===== config.mk =====
export PLATFORM = ihp-sg13g2
export DESIGN_NAME = pixel_quad_packer_flat
export DESIGN_NICKNAME = d
export VERILOG_FILES = /design/src/rtl/pixel_pkg.sv /design/src/rtl/pixel_quad_packer_if.sv /design/src/rtl/quad_fifo.sv /design/src/rtl/pixel_quad_packer.sv /design/src/flat_wrapper.sv
export SDC_FILE = /design/constraint.sdc
export NUM_CORES = 1
export LEC_CHECK = 0
export ABC_AREA = 0
export BUFFER_PORTS_ARGS = -buffer_cell sg13g2_buf_4
export CAP_MARGIN = 20
export CORE_MARGIN = 22
export CORE_UTILIZATION = 60
export DETAILED_ROUTE_END_ITERATION = 8
export PLACE_DENSITY = 0.93
export SYNTH_ARGS = -nofsm -noshare
export SYNTH_HDL_FRONTEND = slang
export SYNTH_SLANG_ARGS = --single-unit

===== constraint.sdc =====
create_clock -name PixelClk -period 1.52 [get_ports PixelClk]
set_input_delay 0.152 -clock PixelClk [delete_from_list [all_inputs] [get_ports PixelClk]]
set_output_delay 0.152 -clock PixelClk [all_outputs]
set_load 0.05 [all_outputs]

===== src/rtl/pixel_pkg.sv =====
// Shared types and constants for the pixel quad packer.
package pixel_pkg;
  localparam int PIXEL_W = 24;
  localparam int GROUP_N = 4;
  localparam int QUAD_W  = PIXEL_W * GROUP_N;
  localparam int ACC_W   = (GROUP_N - 1) * PIXEL_W;

  typedef struct packed {
    logic [QUAD_W-1:0] data;
    logic              last;
    logic [1:0]        pad;
  } quad_t;

  // Place the n newest accumulated pixels in the high slots, zero the rest.
  function automatic logic [QUAD_W-1:0] pad_quad(input logic [ACC_W-1:0] acc,
                                                 input logic [1:0] n);
    case (n)
      2'd1:    return {acc[PIXEL_W-1:0], {(3*PIXEL_W){1'b0}}};
      2'd2:    return {acc[2*PIXEL_W-1:0], {(2*PIXEL_W){1'b0}}};
      2'd3:    return {acc, {PIXEL_W{1'b0}}};
      default: return '0;
    endcase
  endfunction
endpackage


===== src/rtl/pixel_quad_packer_if.sv =====
// Quad-word valid/ready stream toward the next processing stage.
interface pixel_quad_packer_if;
  import pixel_pkg::*;

  logic [QUAD_W-1:0] pQuadData;
  logic              pQuadValid;
  logic              pQuadReady;
  logic              pQuadLast;
  logic [1:0]        pQuadPad;

  modport master (output pQuadData, output pQuadValid, output pQuadLast,
                  output pQuadPad, input pQuadReady);
  modport slave  (input pQuadData, input pQuadValid, input pQuadLast,
                  input pQuadPad, output pQuadReady);
endinterface


===== src/rtl/quad_fifo.sv =====
// First-word-fall-through FIFO of quads; a push into a full FIFO succeeds
// only when a pop happens on the same edge.
module quad_fifo
  import pixel_pkg::*;
#(
  parameter int FIFO_DEPTH = 4
) (
  input  logic  clk,
  input  logic  rst,
  input  logic  push,
  input  quad_t din,
  input  logic  pop,
  output quad_t dout,
  output logic  empty,
  output logic  full
);
  localparam int AW = $clog2(FIFO_DEPTH);

  quad_t          mem [FIFO_DEPTH];
  logic [AW:0]    wr_ptr;
  logic [AW:0]    rd_ptr;
  logic           push_en;
  logic           pop_en;

  assign empty   = (wr_ptr == rd_ptr);
  assign full    = (wr_ptr[AW] != rd_ptr[AW]) &&
                   (wr_ptr[AW-1:0] == rd_ptr[AW-1:0]);
  assign pop_en  = pop & ~empty;
  assign push_en = push & (~full | pop_en);
  // Head is zeroed while empty so outputs read as zero after reset.
  assign dout    = empty ? '0 : mem[rd_ptr[AW-1:0]];

  // Storage: data only, no reset needed since pointers gate visibility.
  always_ff @(posedge clk) begin
    if (push_en) mem[wr_ptr[AW-1:0]] <= din;
  end

  // Pointer update.
  always_ff @(posedge clk or posedge rst) begin
    if (rst) begin
      wr_ptr <= '0;
      rd_ptr <= '0;
    end else begin
      if (push_en) wr_ptr <= wr_ptr + 1'b1;
      if (pop_en)  rd_ptr <= rd_ptr + 1'b1;
    end
  end
endmodule


===== src/rtl/pixel_quad_packer.sv =====
// Packs four active pixels per quad word, tags/pads the final quad of each
// line and queues quads in a FWFT FIFO toward the consumer.
module pixel_quad_packer
  import pixel_pkg::*;
#(
  parameter int FIFO_DEPTH = 4
) (
  input  logic               PixelClk,
  input  logic               aRst,
  input  logic               pVDE,
  input  logic [PIXEL_W-1:0] pData,
  pixel_quad_packer_if.master quad,
  output logic               pOverflow,
  output logic [15:0]        pLineCnt
);
  // Stage 0: pixel accumulator (oldest pixel in the high slot).
  logic [ACC_W-1:0]  acc_p0;
  logic [1:0]        cnt_p0;
  // Stage 1: last full quad, waiting to learn whether it ends the line.
  logic [QUAD_W-1:0] stage_p1;
  logic              vld_p1;

  quad_t push_q;
  quad_t head_q;
  logic  push;
  logic  pop;
  logic  drop;
  logic  empty;
  logic  full;
  logic  quad_done;

  assign quad_done = pVDE && (cnt_p0 == 2'(GROUP_N - 1));
  assign pop       = quad.pQuadValid & quad.pQuadReady;
  assign drop      = push & full & ~pop;

  // Choose the single push of this edge: the staged quad, or a padded tail.
  always_comb begin
    push   = 1'b0;
    push_q = '0;
    if (vld_p1) begin
      push        = 1'b1;
      push_q.data = stage_p1;
      push_q.last = ~pVDE;
    end else if (!pVDE && cnt_p0 != 2'd0) begin
      push        = 1'b1;
      push_q.data = pad_quad(acc_p0, cnt_p0);
      push_q.last = 1'b1;
      push_q.pad  = 2'd0 - cnt_p0;
    end
  end

  // Pixel and quad data path, qualified by pVDE; control gates its use.
  always_ff @(posedge PixelClk) begin
    if (pVDE) acc_p0 <= {acc_p0[ACC_W-PIXEL_W-1:0], pData};
    if (quad_done) stage_p1 <= {acc_p0, pData};
  end

  // Control: pixel count, stage valid, sticky overflow and line counter.
  always_ff @(posedge PixelClk or posedge aRst) begin
    if (aRst) begin
      cnt_p0    <= '0;
      vld_p1    <= 1'b0;
      pOverflow <= 1'b0;
      pLineCnt  <= '0;
    end else begin
      cnt_p0 <= pVDE ? cnt_p0 + 2'd1 : 2'd0;
      vld_p1 <= quad_done;
      if (drop) pOverflow <= 1'b1;
      if (push && push_q.last && !drop) pLineCnt <= pLineCnt + 16'd1;
    end
  end

  quad_fifo #(.FIFO_DEPTH(FIFO_DEPTH)) u_fifo (
    .clk   (PixelClk),
    .rst   (aRst),
    .push  (push),
    .din   (push_q),
    .pop   (pop),
    .dout  (head_q),
    .empty (empty),
    .full  (full)
  );

  assign quad.pQuadValid = ~empty;
  assign quad.pQuadData  = head_q.data;
  assign quad.pQuadLast  = head_q.last;
  assign quad.pQuadPad   = head_q.pad;
endmodule


===== src/flat_wrapper.sv =====
// flat-port wrapper written by rule: the top's interface ports become plain ports
module pixel_quad_packer_flat import pixel_pkg::*;
#(
  parameter int FIFO_DEPTH = 4
)
  (PixelClk, aRst, pVDE, pData, pOverflow, pLineCnt, quad_pQuadData, quad_pQuadValid, quad_pQuadLast, quad_pQuadPad, quad_pQuadReady);
  pixel_quad_packer_if quad_i ();
  input  logic PixelClk;
  input  logic aRst;
  input  logic pVDE;
  input  logic [PIXEL_W-1:0] pData;
  output logic pOverflow;
  output logic [15:0] pLineCnt;
  output wire logic [$bits(quad_i.pQuadData)-1:0] quad_pQuadData;
  output wire logic [$bits(quad_i.pQuadValid)-1:0] quad_pQuadValid;
  output wire logic [$bits(quad_i.pQuadLast)-1:0] quad_pQuadLast;
  output wire logic [$bits(quad_i.pQuadPad)-1:0] quad_pQuadPad;
  input wire logic [$bits(quad_i.pQuadReady)-1:0] quad_pQuadReady;
  assign quad_pQuadData = quad_i.pQuadData;
  assign quad_pQuadValid = quad_i.pQuadValid;
  assign quad_pQuadLast = quad_i.pQuadLast;
  assign quad_pQuadPad = quad_i.pQuadPad;
  assign quad_i.pQuadReady = quad_pQuadReady;
  pixel_quad_packer #(.FIFO_DEPTH(FIFO_DEPTH)) u_core (.PixelClk(PixelClk), .aRst(aRst), .pVDE(pVDE), .pData(pData), .quad(quad_i), .pOverflow(pOverflow), .pLineCnt(pLineCnt));
endmodule

# After elaboration in Yosys (flattened, before gate mapping)
# Memories as Yosys holds them, arrays and structs flattened.
# Cells that the tools add are included.
totals:
  n_memories: 1
  ramBits: 396
  elab_cells: 48
  output_inout_bits: 117
  register_bits: 194
  inputBits: 28
mem_list:
  columns: ["name", "words", "width", "read_ports", "rd_ports_with_merged_regs", "write_ports", "line", "text"]
  rows:
  - ["u_core.u_fifo.mem", 4, 99, 1, 0, 1, "quad_fifo.sv:19", "quad_t mem [FIFO_DEPTH];"]
classes:
  bitwise: 10
  mux: 10
  eq_ne: 6
  n_reduce_logical: 8
  addsub: 5
op_table:
  columns: ["op", "n"]
  rows:
  - ["96-bit one-hot mux with 3 select lines", 1]
  - ["99-bit 2-to-1 mux", 2]
  - ["97-bit 2-to-1 mux", 1]
  - ["16-bit by 1-bit adder with 16-bit output (second input constant)", 1]
  - ["3-bit by 1-bit adder with 3-bit output (second input constant)", 2]
  - ["1-bit AND", 5]
  - ["1-bit logical AND", 5]
  - ["2-bit equality test (second input constant)", 2]
  - ["1-bit 2-to-1 mux", 4]
  - ["2-bit 2-to-1 mux", 2]
  - ["1-bit NOT", 4]
  - ["3-bit equality test", 1]
  - ["2-bit by 1-bit adder with 2-bit output (second input constant)", 1]
  - ["2-bit by 1-bit equality test with 1-bit output (second input constant)", 1]
  - ["2-bit equality test", 1]
  - ["1-bit logical NOT", 2]
  - ["2-bit nonzero test", 1]
  - ["1-bit by 2-bit subtractor with 2-bit output (first input constant)", 1]
  - ["1-bit inequality test", 1]
  - ["1-bit bitwise OR", 1]

# Depth between registers and ports, before layout
# Gate-level depths: netlist (run 1).
logic_depth:
  word_depth: 8
  ltp_mapped: 9
  ltp_nobuf: 4

# Modules after synthesis
# From an unflattened synthesis (run 1), not the netlist that was laid out.
hier_totals:
  cells_unflattened: 1958
  area_unflattened_um2: 49587.6
by_module_without_submodules:
  columns: ["mod", "n_inst", "seq_area_each_um2", "cells_each", "area_each_um2"]
  rows:
  - ["quad_fifo", 1, 19693.5, 1107, 33392.2]
  - ["pixel_quad_packer", 1, 9209.9, 851, 16195.3]

# Worst setup path before layout (run 1)
# OpenSTA, ideal clock, no wires.
synth_timing:
  path_kind: "flip-flop to output port"
  start: "register u_core.u_fifo.rd_ptr[0]"
  end: "output quad_pQuadData[38]"
  arrival_time_ns: 1.114
  stages_incl_launch_ff: 6
  path_slack_ns: 0.254
  t_required_ns: 1.368
  n_path_buf: 3
  cell_sequence: "dfrbpq_1 -> buf_8 -> buf_1 -> buf_2 -> mux4_1 -> and2_1"
synth_via:
  elab_chain_cells: 2
  elab_cells_between_ends: 3
  cone_classes: "eq/ne: 1; mux: 1; memory: 1"
synth_rtl:
  columns: ["element", "line", "text"]
  rows:
  - ["start, declared", "quad_fifo.sv:21", "logic [AW:0] rd_ptr;"]
  - ["start signal, assigned", "quad_fifo.sv:45", "if (pop_en) rd_ptr <= rd_ptr + 1'b1;"]
  - ["memory 4 x 99 bit / 3-bit equality test (equally long branches)", null, null]
  - ["99-bit 2-to-1 mux (*)", "quad_fifo.sv:31", "assign dout = empty ? '0 : mem[rd_ptr[AW-1:0]];"]
  - ["end, declared", "flat_wrapper.sv:14", "output wire logic [$bits(quad_i.pQuadData)-1:0] quad_pQuadData;"]
# Every way passes the cells marked *; elsewhere a longest branch is shown, timed or not.

# Worst setup path in the final report (run 1)
layout_timing:
  start: "register u_core.u_fifo.wr_ptr[1]"
  end: "memory u_core.u_fifo.mem[0][3] (netlist bit)"
layout_via:
  elab_chain_cells: 8
  elab_cells_between_ends: 11
  cone_classes: "eq/ne: 2; mux: 2; bitwise: 6; reduce/logical: 1"
layout_rtl:
  columns: ["element", "line", "text"]
  rows:
  - ["start, declared", "quad_fifo.sv:20", "logic [AW:0] wr_ptr;"]
  - ["start signal, assigned", "quad_fifo.sv:44", "if (push_en) wr_ptr <= wr_ptr + 1'b1;"]
  - ["3-bit equality test", "quad_fifo.sv:25", "assign empty = (wr_ptr == rd_ptr);"]
  - ["1-bit NOT", "quad_fifo.sv:28, pixel_quad_packer.sv:84", null]
  - ["1-bit AND", "pixel_quad_packer.sv:33", "assign pop = quad.pQuadValid & quad.pQuadReady;"]
  - ["1-bit AND", "quad_fifo.sv:28", "assign pop_en = pop & ~empty;"]
  - ["1-bit bitwise OR", "quad_fifo.sv:29", "assign push_en = push & (~full | pop_en);"]
  - ["1-bit AND", "quad_fifo.sv:29", null]
  - ["1-bit 2-to-1 mux", "quad_fifo.sv:35", "if (push_en) mem[wr_ptr[AW-1:0]] <= din;"]
  - ["1-bit 2-to-1 mux (implied by the code)", "quad_fifo.sv:35", null]
  - ["end, declared", "quad_fifo.sv:19", null]
# Parallel ways exist; a longest one is shown, timed or not.

==> results.ini, run 1 <==
[sta]
max_freq_mhz=638
relSlewSlack=0.817
tightest_slew_ns=0.458
setup_violations=91
drv_fanout=1
setup_tns_ns=-1.34
min_period_ns=1.57
setup_ws_ns=-0.0482
grt_setup_unrepaired=true
post-route-period-util=1.03
fin_skew_ns=0.0142
hold_viol=0
maxSlewViolCount=0

[run_status]
status=finished with violations
failed_checks=fanout limit, setup timing

[yosys]
yosys.area.top_type_share=0.567
synth_largest_area_cell=dfrbpq_1
synth_warnings=1
netlist_area_um2=51000
ys_ff_latch=590
ys_seq_area_frac=0.567
avgSynthCellArea_um2=25.5
synth_cells=2000
synth.area.top_cells=dfrbpq_1 (57%), mux2_1 (21%), mux4_1 (7.4%), and2_1 (2.8%), buf_1 (2.7%)
yosysUniqueCellTypes=30

[drt]
viasPerCell=7.17
top_layer_used=Metal5
dr_wl_metal3_mm=48.0
vias=20500
wirelength_mm=130
wl_metal2_mm=67.9
wl_per_cell_um=45.6
metal4_length_mm=14.1
route.detailed.drc=0
dr.pass1.iters=5
drtIter0Drc=2008
ant_nets=0

[clock_network]
insertion_delay_ns=0.33
clk_pin_slew_ns=0.03
cts_buffers=91
cts_sinks=590
htreeDepth=4
cts.path.max_buffers=3
cts_tree=built
root_buffer=buf_16

[critical_path]
startpoint_type=flip-flop
crit_type=reg2reg
r2r_cells=7
critPathRequiredTime_ns=1.72
arrival_ns=1.77
end_kind=flip-flop
path_max_fanout=6

[finish]
layout.nets=2878
utilization=0.765
design_area_um2=64100
final_common_cell=mux2_1
area_growth_pct=25.6
final_cell_mix=mux2_1 (588), dfrbpq_1 (582), tiehi (564)
drive_gt1_frac=0.168
diodes=0

[power]
peakVddDrop_v=0.0129
pwr_density_cell_nw_per_um2=914
p_leak_nw=1920

[hold_path]
hold_depth=2
hold_class=in2reg

[floorplanning]
die-area_um2=113000
die_x_um=336
io_pins=145
coreArea_um2=83700
die_y_um=336
start_util=0.609
tap_cells=0
num_rows=76

[global_route]
grt_pass1_wl_mm=169
grt_pass1_vias=19600
grt_overflow=0
grt_max_degree=17
grt_usage=0.132
grt_antenna_before_repair=0

[job]
cap_violations=0

[place]
postPlaceCellArea_um2=56300
hpwl_mm=72.8
place.gp.congestion=0.497
portBuffers=144

synth_stat cells:
cell type / count
dfrbpq_1: 590
mux2_1: 588
buf_1: 193
and2_1: 155
mux4_1: 99
nand2_1: 53
o21ai_1: 49
buf_2: 43
nor2b_1: 27
a21oi_1: 25
a21o_1: 24
a22oi_1: 24
buf_16: 24
xnor2_1: 23
buf_8: 19
buf_4: 13
nand4_1: 12
nand3_1: 9
inv_1: 8
nor2_1: 4
nor3_1: 4
nor4_2: 4
xor2_1: 3
and3_1: 1
and3_2: 1
and4_1: 1
nand3b_1: 1
nor2_2: 1
or2_1: 1
tiehi: 1
layout make-up:
type / instances / area [um2]
Clock buffer: 97 / 4400
Inverter: 8 / 43.5
Sequential cell: 590 / 28900
Multi-Input combinational cell: 1109 / 18600
Fill cell: 2565 / 19700
Clock inverter: 1 / 7.26
Timing Repair Buffer: 486 / 7990
Tie cell: 564 / 4090
report_power, final:
| part | internal (W) | switching (W) | total (W) |
|---|---|---|---|
| Clock | 0.00927 | 0.00500 | 0.0143 |
| Combinational | 0.00975 | 0.00657 | 0.0163 |
| Sequential | 0.0260 | 0.00194 | 0.0279 |
what timing repair did:
item / 4_1_cts / 5_1_grt
endpoints found under the hold margin: 39 / 0
pin swaps: 9 / 26
hold buffers: 25 / 0
resized for setup: 215 / 137
setup buffers: 13 / 35
setup endpoints to repair: 257 / 532
worst paths after layout:
| path | endpoint | slack (ns) | from |
|---|---|---|---|
| min in group asynchronous | u_core.u_fifo.rd_ptr[2] | 0.17 | aRst |
| max in group asynchronous | u_core.pLineCnt[13] | 1.04 | aRst |
| hold / removal | u_core.stage_p1[1] | 0.05 | pData[1] |
| setup reg to reg | u_core.u_fifo.mem[0][3] | -0.05 | u_core.u_fifo.wr_ptr[1] |
| hold reg to reg | u_core.pLineCnt[12] | 0.30 | u_core.pLineCnt[12] |
| setup / recovery | u_core.u_fifo.mem[0][3] | -0.05 | u_core.u_fifo.wr_ptr[1] |
registers in the layout, indices dropped and copies added (netlist names):
register and count:
u_core.acc_p0 72, u_core.cnt_p0 2, u_core.pLineCnt 16, u_core.pOverflow 1, u_core.stage_p1 96, u_core.u_fifo.mem 396
u_core.u_fifo.rd_ptr 3, u_core.u_fifo.wr_ptr 3, u_core.vld_p1 1
critical path, stage by stage (launching register included):
cell,delay (ns)
dfrbpq_2,0.20
xnor2_1,0.14
buf_1,0.10
and4_2,0.15
nor4_2,0.22
buf_4,0.19
buf_1,0.20
mux2_1,0.23
through the flow:
stage	std cells	total power, W	hold WS [ns]	worst slack, ns
after floorplan	2563	0.0370	0.264	0.254
after global placement	2685	0.0397	0.273	-0.0117
after detailed placement	2685	0.0402	0.281	-0.0680
after CTS	2821	0.0563	0.00135	-0.0665
after global routing	2855	0.0596	-0.00826	-0.155
final	2855	0.0585	0.0514	-0.0482
logic make-up after synthesis:
kind of cell / after synthesis / synth area share
AND/OR/NAND/NOR: 274 / 0.0485
AO/OA/AOI/OAI: 122 / 0.0242
buffers and inverters: 300 / 0.0698
XOR/XNOR: 26 / 0.00740
flip-flops: 590 / 0.567
other: 1 / 0.000142
multiplexers: 687 / 0.283
per-layer routing:
metal,vias to the layer above,GRT usage
Metal5,-,0
Metal4,42,0.0174
Metal1,8698,-
Metal2,10200,0.355
Metal3,1489,0.177
(Power assumes the default switching activity.)
==> inputs of run 2 (changes only) <==
--- a/config.mk
+++ b/config.mk
@@ -6,11 +6,12 @@
 export NUM_CORES = 1
 export LEC_CHECK = 0
 export ABC_AREA = 0
-export BUFFER_PORTS_ARGS = -buffer_cell sg13g2_buf_4
 export CAP_MARGIN = 20
 export CORE_MARGIN = 22
-export CORE_UTILIZATION = 60
+export CORE_UTILIZATION = 62
 export DETAILED_ROUTE_END_ITERATION = 8
+export DONT_BUFFER_PORTS = 1
+export MAX_ROUTING_LAYER = Metal4
 export PLACE_DENSITY = 0.93
 export SYNTH_ARGS = -nofsm -noshare
 export SYNTH_HDL_FRONTEND = slang
==> run 2 against run 1 <==
- critical path type unchanged
- first-iteration DRC count increased by 23%
- the flow finishes with violations (hold timing, fanout limit, setup timing)
- clock-buffer cell count unchanged
- combinational power increased by 6%
- wire length increased by 8.8%
==> results.ini, run 2 (same netlist as run 1, synthesis figures left out) <==
[critical_path]
crit_type=reg2reg
end_kind=flip-flop
startpoint_type=flip-flop
critPathRequiredTime_ns=1.71
r2r_cells=10
arrival_ns=1.87
path_max_fanout=7

[floorplanning]
coreArea_um2=81200
die_y_um=331
die_x_um=331
start_util=0.628
num_rows=75
die-area_um2=109000
io_pins=145
tap_cells=0

[clock_network]
cts_tree=built
clk_pin_slew_ns=0.03
cts_buffers=91
root_buffer=buf_16
cts.path.max_buffers=3
htreeDepth=4
insertion_delay_ns=0.34
cts_sinks=590

[power]
pwr_density_cell_nw_per_um2=931
p_leak_nw=1790
peakVddDrop_v=0.0162

[global_route]
grt_antenna_before_repair=0
grt_usage=0.208
grt_pass1_vias=20300
grt_pass1_wl_mm=183
grt_max_degree=79
grt_overflow=0

[drt]
viasPerCell=7.54
wirelength_mm=142
route.detailed.drc=0
ant_nets=0
vias=21300
wl_metal2_mm=71.5
dr_wl_metal3_mm=51.2
dr.pass1.iters=5
wl_per_cell_um=50.1
metal4_length_mm=18.9
drtIter0Drc=2461

[hold_path]
hold_depth=1
hold_class=in2reg

[sta]
tightest_slew_ns=0.435
grt_setup_unrepaired=true
fin_skew_ns=0.0156
hold_viol=1
post-route-period-util=1.10
drv_fanout=1
relSlewSlack=0.827
min_period_ns=1.68
whs_ns=-0.0157
setup_ws_ns=-0.158
maxSlewViolCount=0
max_freq_mhz=596
setup_violations=343

[finish]
final_common_cell=mux2_1
area_growth_pct=25.6
drive_gt1_frac=0.170
largest_reg_flops=396
utilization=0.789
layout.cells.non_filler=2827
final_cell_mix=mux2_1 (587), dfrbpq_1 (584), tiehi (564)
layout.nets=2850
diodes=0

[run_status]
failed_checks=hold timing, fanout limit, setup timing
status=finished with violations

[place]
portBuffers=0
place.gp.congestion=0.600
hpwl_mm=74.2
placedCellCount=2647

[job]
cap_violations=0

## run 2: timing repair
item / 4_1_cts / 5_1_grt
pin swaps: 49 / 31
endpoints found under the setup margin: 185 / 510
hold buffers: 25 / 0
setup buffers: 20 / 37
gates resized for setup: 127 / 125
endpoints found under the hold margin: 51 / 0
## run 2: layout make-up
cell class | instances | area, um2
Fill cell | 2271 | 17200
Tie cell | 564 | 4090
Inverter | 8 | 43.5
Sequential cell | 590 | 28900
Multi-Input combinational cell | 1109 | 18600
Timing Repair Buffer | 458 | 7980
Clock buffer | 97 | 4400
Clock inverter | 1 | 7.26
## run 2: path summary, 6_finish.rpt
path,startpoint,slack (ns),endpoint
max in group asynchronous,aRst,1.07,u_core.u_fifo.rd_ptr[1]
worst min-delay path,pVDE,-0.02,u_core.cnt_p0[1]
worst max register to register,u_core.u_fifo.wr_ptr[2],-0.16,u_core.u_fifo.mem[1][44]
min in group asynchronous,aRst,0.11,u_core.pLineCnt[1]
worst min register to register,u_core.u_fifo.mem[3][69],0.32,u_core.u_fifo.mem[3][69]
worst max-delay path,u_core.u_fifo.wr_ptr[2],-0.16,u_core.u_fifo.mem[1][44]
## run 2: stage by stage
step           cell area, um2  setup TNS [ns]  worst slack (ns)  power [W]
5_1_grt                 64100          -48.28            -0.219     0.0607
2_1_floorplan           55100               0             0.254     0.0370
4_1_cts                 63200           -3.35           -0.0822     0.0573
3_3_place_gp            57100               0            0.0701     0.0406
3_5_place_dp            57100               0          0.000740     0.0412
6_report                64100          -16.28            -0.158     0.0597
## run 2: where the power goes
part / internal, W / switching, W / total [W]
clock: 0.00928 / 0.00519 / 0.0145
combinational: 0.0103 / 0.00695 / 0.0172
sequential: 0.0260 / 0.00200 / 0.0280
## run 2: worst max-delay path, stage by stage (launching register included)
cell and delay, ns:
dfrbpq_2 0.19, xor2_1 0.16, buf_1 0.14, and4_2 0.29, buf_1 0.12, nor4_2 0.05
buf_2 0.10, buf_8 0.09, buf_8 0.10, buf_8 0.10, mux2_1 0.19
## run 2: per-layer routing
layer   global-route usage  up-vias  part of all wire
Metal1                   -     8666                 -
Metal2               0.403    10700              0.50
Metal3               0.195     1901              0.36
Metal4              0.0307        0              0.13
Metal5                   -        -                 0
==> inputs of run 3 (changes only) <==
==> constraint.sdc (replaced) <==
create_clock -name PixelClk -period 1.66 [get_ports PixelClk]
set_input_delay 0.166 -clock PixelClk [delete_from_list [all_inputs] [get_ports PixelClk]]
set_output_delay 0.166 -clock PixelClk [all_outputs]
set_load 0.05 [all_outputs]
==> run 3 against run 2 <==
- the run still ends with hold timing, fanout limit, setup timing unresolved
- combinational power decreased by 19%
- worst hold slack improved by 0.011 ns
- worst setup slack improved by 0.095 ns
- clock skew increased by 0.0062 ns
- clock-buffer cell count unchanged
- largest cell class unchanged
==> results.ini, run 3 (same netlist as run 1, synthesis figures left out) <==
[run_status]
status=finished with violations
failed_checks=hold timing, fanout limit, setup timing

[drt]
wirelength_mm=126
route.detailed.drc=0
metal4_length_mm=14.7
wl_metal2_mm=64.6
drtIter0Drc=1894
vias=20200
viasPerCell=7.28
dr.pass1.iters=5
wl_per_cell_um=45.4
dr_wl_metal3_mm=47.0
ant_nets=0

[job]
cap_violations=0

[place]
portBuffers=0
hpwl_mm=71.9
placedCellCount=2627
place.gp.congestion=0.606
place_ws_ns=0.0471

[clock_network]
cts_sinks=590
cts.path.max_buffers=3
insertion_delay_ns=0.34
cts_buffers=91
htreeDepth=4
root_buffer=buf_16
clk_pin_slew_ns=0.02
cts_tree=built

[floorplanning]
coreArea_um2=81200
start_util=0.628
die_x_um=331
num_rows=75
die_y_um=331
tap_cells=0
io_pins=145
die-area_um2=109000

[finish]
drive_gt1_frac=0.135
final_cell_mix=mux2_1 (588), dfrbpq_1 (586), tiehi (564)
final_common_cell=mux2_1
layout.cells.non_filler=2782
utilization=0.770
layout.nets=2805
area_growth_pct=22.6
diodes=0
largest_reg_flops=396
nFillCells=2414

[sta]
relSlewSlack=0.837
tightest_slew_ns=0.410
min_period_ns=1.72
setup_ws_ns=-0.0629
drv_fanout=1
max_freq_mhz=580
setup_violations=23
grt_setup_unrepaired=true
maxSlewViolCount=0
fin_skew_ns=0.0218
whs_ns=-0.00461
hold_viol=1
post-route-period-util=1.04

[critical_path]
regToRegEndpoint=u_core.u_fifo.mem[1][93]
critPathRequiredTime_ns=1.86
r2r_slack_ns=-0.06
path_max_fanout=8
r2r_cells=8
startpoint_type=flip-flop
end_kind=flip-flop
crit_type=reg2reg
arrival_ns=1.92
timing.rr.start=u_core.cnt_p0[0]

[global_route]
grt_pass1_vias=19700
grt_max_degree=79
grt_pass1_wl_mm=173
grt_antenna_before_repair=0
grt_usage=0.195
grt_overflow=0

[power]
p_leak_nw=1830
peakVddDrop_v=0.0125
pwr_density_cell_nw_per_um2=839

[hold_path]
hold_class=in2reg
holdPathEnd=u_core.cnt_p0[1]
worstHoldStart=pVDE
hold_depth=1

-- run 3: changes by cell type in the layout (fill, tap and decap cells not counted), moves of 20 or more --
cell / change
buf_16: -23
and2_2: -20
buf_2: -26
buf_1: +22
and2_1: +20
-- run 3: how the worst max path moves through the flow --
| stage | cells after the start | endpoint | from | slack, ns |
|---|---|---|---|---|
| 2_1_floorplan | 5 | quad_pQuadData[38] | u_core.u_fifo.rd_ptr[0] | 0.38 |
| 3_3_place_gp | 8 | u_core.u_fifo.mem[2][47] | pVDE | 0.11 |
| 3_5_place_dp | 8 | u_core.u_fifo.mem[2][42] | pVDE | 0.05 |
| 4_1_cts | 7 | quad_pQuadData[30] | u_core.u_fifo.rd_ptr[0] | 0.0002 |
| 5_1_grt | 8 | u_core.u_fifo.mem[3][82] | u_core.cnt_p0[0] | -0.14 |
| 6_report | 8 | u_core.u_fifo.mem[1][93] | u_core.cnt_p0[0] | -0.06 |
-- run 3: repair_timing --
| item | in CTS | in global routing |
|---|---|---|
| resized for setup | 41 | 84 |
| endpoints found under the hold margin | 51 | 0 |
| setup endpoints to repair | 116 | 359 |
| pin swaps | 8 | 21 |
| hold buffers | 25 | 0 |
| setup buffers | 10 | 23 |
-- run 3: worst max-delay path, cell delays in order, from the launching register on --
cell and delay [ns]:
dfrbpq_1 0.26, buf_2 0.20, nor2b_1 0.20, buf_1 0.19
buf_2 0.18, a22oi_1 0.13, o21ai_1 0.15, buf_2 0.15
mux2_1 0.14
-- run 3: stage by stage --
stage          instance area, um2  total power, W  setup TNS [ns]  hold WS, ns
4_1_cts                     61800          0.0508               0       0.0972
3_3_place_gp                56700          0.0370               0        0.280
6_report                    62500          0.0525          -0.493     -0.00461
3_5_place_dp                56700          0.0374               0        0.282
2_1_floorplan               55100          0.0339               0        0.264
5_1_grt                     62500          0.0535          -12.24       0.0733
-- run 3: power breakdown --
group	switching (W)	internal, W	total [W]
Sequential	0.00169	0.0238	0.0255
Clock	0.00459	0.00849	0.0131
Combinational	0.00576	0.00816	0.0139
Total	0.0120	0.0404	0.0525
-- run 3: layout make-up --
class / count / area, um2 / area share
Inverter: 8 / 43.5 / 0.000696
Clock buffer: 97 / 4400 / 0.0704
Sequential cell: 590 / 28900 / 0.462
Timing Repair Buffer: 413 / 6520 / 0.104
Clock inverter: 1 / 7.26 / 0.000116
Tie cell: 564 / 4090 / 0.0655
Multi-Input combinational cell: 1109 / 18600 / 0.297
-- run 3: routing by layer --
metal   share of wire  global-route usage  up-vias
Metal5              0                   -        -
Metal4           0.12              0.0237        0
Metal3           0.37               0.187     1611
Metal2           0.51               0.375    10100
Metal1              -                   -     8575
